[src/rtl/seg_scan_ctrl.sv]
// ---------------------------------------------------------------------------
// seg_scan_ctrl
// Time-multiplexed scan controller for a 4-digit common-anode 7-segment
// display. Digits are visited 0->1->2->3->0. Each digit is preceded by an
// all-off blanking interval that suppresses ghosting. Display data is copied
// into shadow registers only at frame boundaries, so one frame never mixes
// two different values.
//
// Optional feature macro: LZ_SUPPRESS_EN
//   defined   : leading-zero digits (index 1..3) are blanked while shown
//   undefined : all four digits always display
//
// Parameters
//   TICK_DIV    clk cycles per scan tick (>= 2)
//   SHOW_TICKS  ticks each digit stays lit (>= 1)
//   BLANK_TICKS ticks all anodes stay off before each digit (>= 1)
//
// Ports
//   clk         system clock
//   rst         asynchronous reset, active-high
//   en          scan enable; 0 parks the scanner and darkens the display
//   value[15:0] four hex nibbles, [3:0] = digit 0 ... [15:12] = digit 3
//   dp_in[3:0]  decimal point per digit, 1 = lit
//   an[3:0]     anode enables, active-low
//   seg[6:0]    segments {g,f,e,d,c,b,a}, active-low
//   dp          decimal point, active-low
//   frame_start one-cycle pulse when the shadow registers load new data
// ---------------------------------------------------------------------------
module seg_scan_ctrl #(
    parameter int TICK_DIV    = 50000,
    parameter int SHOW_TICKS  = 4,
    parameter int BLANK_TICKS = 1
) (
    input  logic        clk,
    input  logic        rst,
    input  logic        en,
    input  logic [15:0] value,
    input  logic [3:0]  dp_in,
    output logic [3:0]  an,
    output logic [6:0]  seg,
    output logic        dp,
    output logic        frame_start
);

    localparam int PW   = $clog2(TICK_DIV);
    localparam int TMAX = (SHOW_TICKS > BLANK_TICKS) ? SHOW_TICKS : BLANK_TICKS;
    localparam int TW   = (TMAX > 1) ? $clog2(TMAX) : 1;

    localparam logic [PW-1:0] PRE_LAST   = PW'(TICK_DIV - 1);
    localparam logic [PW-1:0] PRE_ZERO   = PW'(0);
    localparam logic [PW-1:0] PRE_ONE    = PW'(1);
    localparam logic [TW-1:0] SHOW_LAST  = TW'(SHOW_TICKS - 1);
    localparam logic [TW-1:0] BLANK_LAST = TW'(BLANK_TICKS - 1);
    localparam logic [TW-1:0] TCNT_ZERO  = TW'(0);
    localparam logic [TW-1:0] TCNT_ONE   = TW'(1);

    typedef enum logic [0:0] {
        ST_BLANK = 1'b0,
        ST_SHOW  = 1'b1
    } state_t;

    // Active-low gfedcba pattern for one hex nibble.
    function automatic logic [6:0] hex7(input logic [3:0] nib);
        logic [6:0] pat;
        case (nib)
            4'h0:    pat = 7'b1000000;
            4'h1:    pat = 7'b1111001;
            4'h2:    pat = 7'b0100100;
            4'h3:    pat = 7'b0110000;
            4'h4:    pat = 7'b0011001;
            4'h5:    pat = 7'b0010010;
            4'h6:    pat = 7'b0000010;
            4'h7:    pat = 7'b1111000;
            4'h8:    pat = 7'b0000000;
            4'h9:    pat = 7'b0010000;
            4'hA:    pat = 7'b0001000;
            4'hB:    pat = 7'b0000011;
            4'hC:    pat = 7'b1000110;
            4'hD:    pat = 7'b0100001;
            4'hE:    pat = 7'b0000110;
            4'hF:    pat = 7'b0001110;
            default: pat = 7'b1111111;
        endcase
        return pat;
    endfunction

    state_t        r_state;
    logic [1:0]    r_idx;
    logic [PW-1:0] r_pre;
    logic [TW-1:0] r_tcnt;
    logic [15:0]   r_shadow_val;
    logic [3:0]    r_shadow_dp;
    // Set after reset or disable: the next tick must start a fresh frame.
    logic          r_load_pend;
    logic [3:0]    r_an;
    logic [6:0]    r_seg;
    logic          r_dp;
    logic          r_frame_start;

    logic          w_tick;
    logic [3:0]    w_nib;
    logic          w_lz;
    logic [3:0]    w_an_nx;
    logic [6:0]    w_seg_nx;
    logic          w_dp_nx;

    // Tick decode, digit selection and next output pattern from current state.
    always_comb begin
        w_tick   = (r_pre == PRE_LAST);
        w_nib    = 4'h0;
        w_lz     = 1'b0;
        w_an_nx  = 4'b1111;
        w_seg_nx = 7'b1111111;
        w_dp_nx  = 1'b1;

        case (r_idx)
            2'd0:    w_nib = r_shadow_val[3:0];
            2'd1:    w_nib = r_shadow_val[7:4];
            2'd2:    w_nib = r_shadow_val[11:8];
            2'd3:    w_nib = r_shadow_val[15:12];
            default: w_nib = 4'h0;
        endcase

`ifdef LZ_SUPPRESS_EN
        // A digit is a leading zero when it and every higher digit are zero;
        // digit 0 always shows so a zero value still reads "0".
        case (r_idx)
            2'd3:    w_lz = (r_shadow_val[15:12] == 4'h0);
            2'd2:    w_lz = (r_shadow_val[15:8] == 8'h00);
            2'd1:    w_lz = (r_shadow_val[15:4] == 12'h000);
            default: w_lz = 1'b0;
        endcase
`else
        w_lz = 1'b0;
`endif

        if (r_state == ST_SHOW) begin
            case (r_idx)
                2'd0:    w_an_nx = 4'b1110;
                2'd1:    w_an_nx = 4'b1101;
                2'd2:    w_an_nx = 4'b1011;
                2'd3:    w_an_nx = 4'b0111;
                default: w_an_nx = 4'b1111;
            endcase
            if (w_lz) begin
                w_seg_nx = 7'b1111111;
            end else begin
                w_seg_nx = hex7(w_nib);
            end
            w_dp_nx = ~r_shadow_dp[r_idx];
        end else begin
            w_an_nx  = 4'b1111;
            w_seg_nx = 7'b1111111;
            w_dp_nx  = 1'b1;
        end
    end

    // Prescaler, scan FSM, frame-boundary shadow load and registered outputs.
    always_ff @(posedge clk or posedge rst) begin
        if (rst) begin
            r_state       <= ST_BLANK;
            r_idx         <= 2'd0;
            r_pre         <= PRE_ZERO;
            r_tcnt        <= TCNT_ZERO;
            r_shadow_val  <= 16'h0000;
            r_shadow_dp   <= 4'b0000;
            r_load_pend   <= 1'b1;
            r_an          <= 4'b1111;
            r_seg         <= 7'b1111111;
            r_dp          <= 1'b1;
            r_frame_start <= 1'b0;
        end else if (!en) begin
            // Parked: restart from digit 0 with a fresh frame once enabled.
            r_state       <= ST_BLANK;
            r_idx         <= 2'd0;
            r_pre         <= PRE_ZERO;
            r_tcnt        <= TCNT_ZERO;
            r_load_pend   <= 1'b1;
            r_an          <= 4'b1111;
            r_seg         <= 7'b1111111;
            r_dp          <= 1'b1;
            r_frame_start <= 1'b0;
        end else begin
            r_an          <= w_an_nx;
            r_seg         <= w_seg_nx;
            r_dp          <= w_dp_nx;
            r_frame_start <= 1'b0;

            if (w_tick) begin
                r_pre <= PRE_ZERO;
            end else begin
                r_pre <= r_pre + PRE_ONE;
            end

            if (w_tick) begin
                case (r_state)
                    ST_BLANK: begin
                        if (r_load_pend) begin
                            r_shadow_val  <= value;
                            r_shadow_dp   <= dp_in;
                            r_frame_start <= 1'b1;
                            r_load_pend   <= 1'b0;
                        end
                        if (r_tcnt == BLANK_LAST) begin
                            r_state <= ST_SHOW;
                            r_tcnt  <= TCNT_ZERO;
                        end else begin
                            r_tcnt <= r_tcnt + TCNT_ONE;
                        end
                    end
                    ST_SHOW: begin
                        if (r_tcnt == SHOW_LAST) begin
                            r_state <= ST_BLANK;
                            r_tcnt  <= TCNT_ZERO;
                            r_idx   <= r_idx + 2'd1;
                            // Leaving digit 3 closes the frame.
                            if (r_idx == 2'd3) begin
                                r_shadow_val  <= value;
                                r_shadow_dp   <= dp_in;
                                r_frame_start <= 1'b1;
                            end
                        end else begin
                            r_tcnt <= r_tcnt + TCNT_ONE;
                        end
                    end
                    default: begin
                        r_state <= ST_BLANK;
                        r_tcnt  <= TCNT_ZERO;
                        r_idx   <= 2'd0;
                    end
                endcase
            end
        end
    end

    assign an          = r_an;
    assign seg         = r_seg;
    assign dp          = r_dp;
    assign frame_start = r_frame_start;

endmodule

[config.mk]
export PLATFORM = asap7
export DESIGN_NAME = seg_scan_ctrl
export DESIGN_NICKNAME = d
export VERILOG_FILES = /design/src/rtl/seg_scan_ctrl.sv
export SDC_FILE = /design/constraint.sdc
export NUM_CORES = 1
export LEC_CHECK = 0
export ABC_CLOCK_PERIOD_IN_PS = 440
export BUFFER_PORTS_ARGS = -buffer_cell BUFx2_ASAP7_75t_R
export CAP_MARGIN = 10
export CELL_PAD_IN_SITES_DETAIL_PLACEMENT = 0
export CELL_PAD_IN_SITES_GLOBAL_PLACEMENT = 1
export CORE_MARGIN = 1
export CORE_UTILIZATION = 40
export CORNER = TC
export DETAILED_ROUTE_END_ITERATION = 10
export HOLD_SLACK_MARGIN = 2.0
export PLACE_DENSITY = 0.73
export RECOVER_POWER = 25
export SLEW_MARGIN = 15
export SYNTH_ARGS = -nofsm -noshare
export SYNTH_HDL_FRONTEND = slang
export SYNTH_SLANG_ARGS = --single-unit
[constraint.sdc]
# times in ps, capacitances in fF
create_clock -name clk -period 440 [get_ports clk]
set_input_delay 44 -clock clk [delete_from_list [all_inputs] [get_ports clk]]
set_output_delay 44 -clock clk [all_outputs]
set_load 2 [all_outputs]
# Word-level counts from Yosys, hierarchy flattened
# Memory sizes are Yosys's and may differ from the RTL's.
# Cells that the tools add are included.
[word_totals]
register_bits = 55
word_cells = 78
memories = 1
out_inout_bits = 13
mem_bits_ro = 112
input_bits = 23
[op_classes]
bitwise = 2
n_addsub = 3
reduce_logical = 5
muxes = 43
n_eq_ne = 12
magnitude_cmp = 1
[memory_table]
columns = ["memory", "words", "width", "read_ports", "rd_clocked_by_memory_dff", "wr", "line_no", "rtl"]
rows = [
  ["(no name shown)", 16, 7, 1, 0, 0, "65", "case (nib)"],
]
[ops]
columns = ["op", "n"]
rows = [
  ["$mux W16", 5],
  ["$pmux W16 S2", 1],
  ["$pmux W4 S4", 2],
  ["$mux W4", 5],
  ["$add A16 B1 Y16 const B", 1],
  ["$eq A16 B16 Y1 const B", 1],
  ["$mux W2", 8],
  ["$mux W1", 15],
  ["$mux W7", 2],
  ["$ne A2 B1 Y1 const B", 5],
  ["$pmux W4 S2", 1],
  ["$eq A2 B2 Y1 const B", 3],
  ["$reduce_and A5 Y1", 1],
  ["$add A2 B1 Y2 const B", 2],
  ["$logic_not A2 Y1", 2],
  ["$ne A2 B2 Y1 const B", 2],
  ["$pmux W1 S2", 2],
  ["$pmux W2 S2", 1],
  ["$lt A2 B3 Y1 const B", 1],
  ["$reduce_and A3 Y1", 1],
  ["$bmux W1 S2", 1],
  ["$eq A2 B1 Y1 const B", 1],
  ["$not A1 Y1", 2],
  ["$reduce_and A2 Y1", 1],
]

# Longest topological paths before layout
# Gate-level depths: netlist of the first run.
[depth]
word_depth = 6
mapped_depth = 7
mapped_depth_nobuf = 5

# Least setup slack after synthesis of the first run
# No wires, ideal clock.
[synth_timing]
path_type = "register -> register"
start = "reg r_pre[0]"
end = "reg r_shadow_val[12]"
stages_incl_launch_ff = 7
slack_ps = 108.0
t_required_ps = 421.2
arrival_ps = 313.2
setup_ps = 18.8
period_less_slack_ps = 332.0
path_buffers = 1
cell_sequence = "DFFASRHQNx1 -> OR4x1 -> OR5x1 -> OR4x1 -> BUFx6f -> NAND2x1 -> OA21x2"
[synth_via]
elab_chain_cells = 2
[synth_rtl]
columns = ["element", "line_no", "rtl"]
rows = [
  ["from (decl)", "89", "logic [PW-1:0] r_pre;"],
  ["from (signal assigned)", "192", "r_pre <= r_pre + PRE_ONE;"],
  ["$eq A16 B16 Y1", "109", "w_tick = (r_pre == PRE_LAST);"],
  ["$reduce_and A5 Y1 (no line)", "-", ""],
  ["to (signal assigned)", "199", "r_shadow_val <= value;"],
  ["to (signal assigned)", "218", "r_shadow_val <= value;"],
  ["to (decl)", "91", "logic [15:0] r_shadow_val;"],
]
# Every way passes these cells.
# A chain may end at the register's enable or synchronous reset.

# Worst setup path after layout of the first run
[layout_timing]
start = "reg r_pre[0]"
end = "reg r_shadow_val[6]"
# Same word-level chain as after synthesis.

==> results of run 1 <==
==> timing repair <==
item                                   4_1_cts  5_1_grt
hold buffers                                21        0
setup buffers                                0        0
endpoints found under the hold margin       28        0
==> cells in the mapped netlist <==
cell         number
OA211x2           9
AND3x1           12
XNOR2x2           3
AND2x2           24
INVx2             1
AO21x1            7
OA21x2           24
AO211x2           9
OR5x1             5
BUFx2             8
OR3x1            12
DFFASRHQNx1      55
OR2x2             5
BUFx6f            2
TIEHIx1           1
OA222x2           1
INVx1            27
OAI21x1           5
NOR2x1            3
NOR3x1            1
NAND2x1          34
AO221x1           2
BUFx3             2
MAJx2             1
OR4x1             8
AOI211x1          6
XOR2x2            4
AND4x1            8
==> path summary, 6_finish.rpt <==
path	startpoint	endpoint	slack [ps]	depth (start not counted)
hold reg to reg	r_load_pend	r_load_pend	64	1
setup reg to reg	r_pre[0]	r_shadow_val[6]	48	6
max in group asynchronous	rst	r_shadow_val[12]	232	4
hold / removal	en	r_load_pend	10	2
min in group asynchronous	rst	frame_start	44	3
setup / recovery	r_pre[0]	r_shadow_val[6]	48	6
==> per-stage QoR <==
| step | setup slack, ps | power, uW | util, % | hold slack (ps) |
|---|---|---|---|---|
| after CTS | 49.0 | 217 | 48.8 | 7.60 |
| after detailed placement | 58.6 | 146 | 46.7 | 64.0 |
| final | 48.2 | 215 | 48.8 | 9.60 |
| after global placement | 66.7 | 146 | 46.7 | 64.0 |
| after floorplan | 108 | 141 | - | 54.7 |
| after global routing | 28.8 | 223 | 48.8 | 8.73 |
==> final cells by class <==
type	count	share of cell area, %
clock buffer	8	1.38
inverter	28	2.40
multi-input combinational	183	38.4
sequential	55	40.4
tap	76	4.29
tie	55	4.66
timing repair buffer	60	8.55
==> kinds of logic after synthesis <==
kind of cell / Yosys count
AO/OA/AOI/OAI: 63
flip-flops: 55
other: 1
XOR/XNOR: 7
buffers and inverters: 40
adder cells (fa/ha/maj): 1
AND/OR/NAND/NOR: 112
==> per-layer routing <==
metal	wire length [um]	share of wire [%]	global-route usage (%)	vias to the layer above
M5	20	2.8	2.10	0
M7	0	0	0	-
M3	322	46	11.0	121
M6	0	0	0	0
M2	302	43	14.1	1519
M1	-	-	-	1125
M4	60	8.5	1.97	15
==> state kept, by name, summed over array words and instances (netlist names) <==
name and cells:
r_shadow_val 16, an 4, r_load_pend 1, r_state 1, r_shadow_dp 4, r_tcnt 2, r_idx 2, seg 7
r_pre 16, dp 1, frame_start 1
==> power by group through the flow <==
stage | clock, uW | combinational, uW | sequential, uW
2_1_floorplan | 0 | 22.1 | 118
3_3_place_gp | 0 | 27.2 | 119
3_5_place_dp | 0 | 27.4 | 119
4_1_cts | 71.8 | 30.5 | 114
5_1_grt | 75.5 | 32.2 | 115
6_report | 69.8 | 30.4 | 115
==> results.md, run 1 <==
* XOR/XNOR Fraction of Synth Area at 2.61%
* Largest delay contributor family on the critical path: simple AND/OR/NAND/NOR gates
* Share of cells above drive strength 1 at 38.3%
* Final hold viol count at 0
* Seq/Total Area, Yosys at 48.5%
* Status: finished clean
* Max-Cap Viols at 0
* Pwr Density at 4160 nW/um^2
* Post-Route WL at 705 um
* Post-synth top area share at 48.5%
* Sw power at 63.1 uW
* Post-synthesis compound-gate area fraction at 19.3%
* Seq pwr share at 53.3%
* Die area at 153 um^2
* Dpl cell area at 49.4 um^2
* Iteration-0 DRC Markers at 81
* Placer congestion estimate at 0.540
* Clock sink count at 55
* I/O pin count at 36
* Rows at 38
* Vias per inst at 5.98
* Clock root cell: BUFx2
* Post-route non-filler standard cell count at 465
* CTS H-Tree Depth at 2
* Gate power share at 14.2%
* CP cell instances: OR4x1, OR5x1, OR4x1, BUFx3, NAND2x1, OA21x2
* CP Launch Type: flip-flop
* Crit path kind: reg -> reg
* First-pass GRT wire length at 1170 um
* CTS tree: done
* RSZ-0062 raised after global routing: no
* Largest net degree at the start of global routing at 41
* Grt total ovfl at 0
* HPWL Detailed at 496 um
* Worst-path clk slew at 49 ps
* Cell Int Power at 152 uW
* Crit Path Max Fanout at 40
* Fillers at 550
* Port Buf Inserts at 35
* Layout area overhead at 20.1%
* Placed cells at 436
* Most common cell after layout, fill and taps aside: BUFx2
* Worst vdd ir at 1.77 mV
* Width of the die at 12.4 um
* CP peak stage delay at 88 ps
* Max Freq at 2550 MHz
* Setup TNS at 0 ps
* Die height at 12.4 um
* Wire per inst at 1.52 um
* Distinct cells, synth at 28
* Diodes inserted at 0
* Minimum clock period at 392 ps
* Most frequent cell on the critical path: OR4x1
* Slew HR at 29.0%
* Cells after synthesis at 279
* Routed via count at 2780
* WP data required at 482 ps
* CTS resizes at 0
* Mapped Area at 43.0 um^2
* Period utilization at 89.0%
* Drt pass-1 iters at 4
* Yosys warnings at 1
* CP endpoint kind: flip-flop
* Flops & latches, synth at 55
* Simple-gate share of the synthesized area at 23.8%
* Skew final at 7.63 ps
* Worst-skew pair later-pin latency at 60 ps
* Setup violators final at 0
* Synth area leader: DFFASRHQNx1
* Number of global-route vias before repair at 2561
* Critical path's slowest cell: DFFASRHQNx1
* Clk network pwr share at 32.5%
* Adder and majority gate portion of the synthesized area at 0.305%
* Least-Margin Pin Slew at 227 ps
* Initial core utilization at 40.6%
* Register Area at 20.8 um^2
* Main area contributors after synthesis: DFFASRHQNx1 48%, NAND2x1 6.9%, OA21x2 5.7%, AND2x2 4.9%, AO211x2 4.9%
* Leakage at 0.0362 uW
* Crit path buf inv count at 1
* CTS Buf Count at 5
* # DRC at 0
* Core Footprint at 106 um^2
* Multi-input combinational cell area at 19.8 um^2
* Syn avg cell area at 0.154 um^2
* Clock buffer depth at 2
* Commonest cells after routing, fill and taps aside: 64 x BUFx2, 55 x DFFASRHQNx1, 55 x TIEHIx1
* Sw Ratio at 29.4%
* Nets at 411
* Max-slew violations at 0
* Main combinational cell family by area after synthesis: simple AND/OR/NAND/NOR gates
* Finished Cell Area at 51.7 um^2
* Total track usage at 5.88%
* Min-Delay Path Class: in -> reg
* Critical Path AT at 434 ps
* Remaining antenna violation count at 0
Note: power is estimated with default switching activity, not from simulation.
==> inputs of run 2 (changes only) <==
--- a/config.mk
+++ b/config.mk
@@ -6,7 +6,7 @@
 export NUM_CORES = 1
 export LEC_CHECK = 0
 export ABC_CLOCK_PERIOD_IN_PS = 440
-export BUFFER_PORTS_ARGS = -buffer_cell BUFx2_ASAP7_75t_R
+export BUFFER_PORTS_ARGS = -buffer_cell BUFx3_ASAP7_75t_R
 export CAP_MARGIN = 10
 export CELL_PAD_IN_SITES_DETAIL_PLACEMENT = 0
 export CELL_PAD_IN_SITES_GLOBAL_PLACEMENT = 1
==> results.md, run 2 (synthesis results as in run 1) <==
* Total track usage at 5.85% (was 5.88%)
* Reg2reg setup slack at 47 ps (was 48 ps)
* CTS Buf Count at 5 (unchanged)
* CP endpoint kind: flip-flop (unchanged)
* Nets at 411 (unchanged)
* WP data required at 481 ps (was 482 ps)
* Least-Margin Pin Slew at 228 ps (was 227 ps)
* CTS H-Tree Depth at 2 (unchanged)
* Skew final at 6.72 ps (was 7.63 ps)
* Min-Delay Path Class: in -> reg (unchanged)
* Hold Startpoint: en (unchanged)
* Placer congestion estimate at 0.542 (was 0.540)
* Final hold viol count at 0 (unchanged)
* Leakage at 0.0375 uW (was 0.0362 uW)
* Diodes inserted at 0 (unchanged)
* Vias per inst at 5.97 (was 5.98)
* Fillers at 558 (was 550)
* Worst vdd ir at 1.09 mV (was 1.77 mV)
* Minimum clock period at 393 ps (was 392 ps)
* Die height at 12.4 um (unchanged)
* Clock root cell: BUFx2 (unchanged)
* Port Buf Inserts at 35 (unchanged)
* Remaining antenna violation count at 0 (unchanged)
* Rows at 38 (unchanged)
* HPWL Detailed at 500 um (was 496 um)
* Hold-critical path endpoint: r_load_pend (unchanged)
* Wire per inst at 1.50 um (was 1.52 um)
* First-pass GRT wire length at 1190 um (was 1170 um)
* Max Freq at 2540 MHz (was 2550 MHz)
* CTS resizes at 0 (unchanged)
* Finished Cell Area at 51.9 um^2 (was 51.7 um^2)
* Status: finished clean (unchanged)
* Width of the die at 12.4 um (unchanged)
* Number of global-route vias before repair at 2674 (was 2561)
* Clock buffer depth at 2 (unchanged)
* Multi-input combinational cell area at 19.8 um^2 (unchanged)
* Routed via count at 2764 (was 2780)
* Max-slew violations at 0 (unchanged)
* I/O pin count at 36 (unchanged)
* CP Launch Type: flip-flop (unchanged)
* Post-CTS setup buffer count at 0 (unchanged)
* Dpl cell area at 50.0 um^2 (was 49.4 um^2)
* Post-Route WL at 694 um (was 705 um)
* Crit path kind: reg -> reg (unchanged)
* Critical Path AT at 435 ps (was 434 ps)
* Placed cells at 436 (unchanged)
* Die area at 153 um^2 (unchanged)
* Commonest cells after routing, fill and taps aside: 55 x DFFASRHQNx1, 55 x TIEHIx1, 37 x BUFx3 (was 64 x BUFx2, 55 x DFFASRHQNx1, 55 x TIEHIx1)
* Pwr Density at 3890 nW/um^2 (was 4160 nW/um^2)
* CTS tree: done (unchanged)
* Crit Path Max Fanout at 40 (unchanged)
* Initial core utilization at 40.6% (unchanged)
* Post-route non-filler standard cell count at 463 (was 465)
* Setup TNS at 0 ps (unchanged)
* Length in cells of the worst reg-to-reg path at 6 (unchanged)
* RSZ-0062 raised after global routing: no (unchanged)
* Largest net degree at the start of global routing at 41 (unchanged)
* FF-to-FF End: r_shadow_val[9] (was r_shadow_val[6])
* Core Footprint at 106 um^2 (unchanged)
* Layout area overhead at 20.7% (was 20.1%)
* Final hold slack at 3.71 ps (was 9.60 ps)
* Drt pass-1 iters at 4 (unchanged)
* Register Area at 20.8 um^2 (unchanged)
* Slew HR at 28.8% (was 29.0%)
* Max-Cap Viols at 0 (unchanged)
* Worst-skew pair later-pin latency at 58 ps (was 60 ps)
* Share of cells above drive strength 1 at 38.0% (was 38.3%)
* Reg-to-reg startpoint: r_pre[0] (unchanged)
* Worst-path clk slew at 45 ps (was 49 ps)
* # DRC at 0 (unchanged)
* Clock sink count at 55 (unchanged)
* Hold path cells at 2 (unchanged)
* Period utilization at 89.4% (was 89.0%)
* Grt total ovfl at 0 (unchanged)
* Iteration-0 DRC Markers at 79 (was 81)
* Setup violators final at 0 (unchanged)
## run 2: cell count changes in the layout (fill, tap and decap cells not counted)
cell / change
BUFx10: -1
BUFx2: -35
BUFx3: +34
## run 2: power by group
part,total [uW],switching (uW),internal [uW]
logic,31.6,15.3,16.3
clock network,55.8,41.8,14.0
registers,115,3.62,111
## run 2: stage by stage
step | total power (uW) | util (%) | setup slack [ps]
3_3_place_gp | 147 | 47.2 | 68.4
4_1_cts | 204 | 49.1 | 50.1
2_1_floorplan | 141 | - | 108
6_report | 202 | 49.0 | 46.5
3_5_place_dp | 147 | 47.2 | 59.3
5_1_grt | 210 | 49.0 | 35.1
## run 2: area by class of cell
cell class / instances / area share (%)
clock buffers: 6 / 0.843
inverters: 28 / 2.39
multi-input cells: 183 / 38.2
flip-flops and latches: 55 / 40.2
well taps: 76 / 4.27
tie cells: 55 / 4.64
repair buffers: 60 / 9.47
## run 2: metal layers
layer | vias up | wire length (um) | global-route usage, %
M7 | - | 0 | 0
M5 | 0 | 19 | 1.88
M2 | 1503 | 296 | 13.8
M6 | 0 | 0 | 0
M3 | 123 | 321 | 11.1
M1 | 1123 | - | -
M4 | 15 | 57 | 2.05
## run 2: worst max path at each step
stage,startpoint,slack (ps),end,cells after the start
finish,r_pre[0],47,r_shadow_val[9],6
global route,r_pre[0],35,r_shadow_val[2],6
CTS,r_pre[0],50,r_shadow_val[2],6
detailed placement,r_pre[0],59,r_shadow_val[2],6
global placement,r_pre[0],68,r_shadow_dp[2],6
floorplan,r_pre[0],108,r_shadow_val[12],6
## run 2: what timing repair did
item	CTS	global route
hold buffers	21	0
hold endpoints to repair	21	0
setup endpoints to repair	0	0
## run 2: critical path, stage by stage, from the launching register on
cell and delay (ps):
DFFASRHQNx1 87, OR4x1 57, OR5x1 69, OR4x1 43
BUFx3 50, NAND2x1 28, OA21x2 25
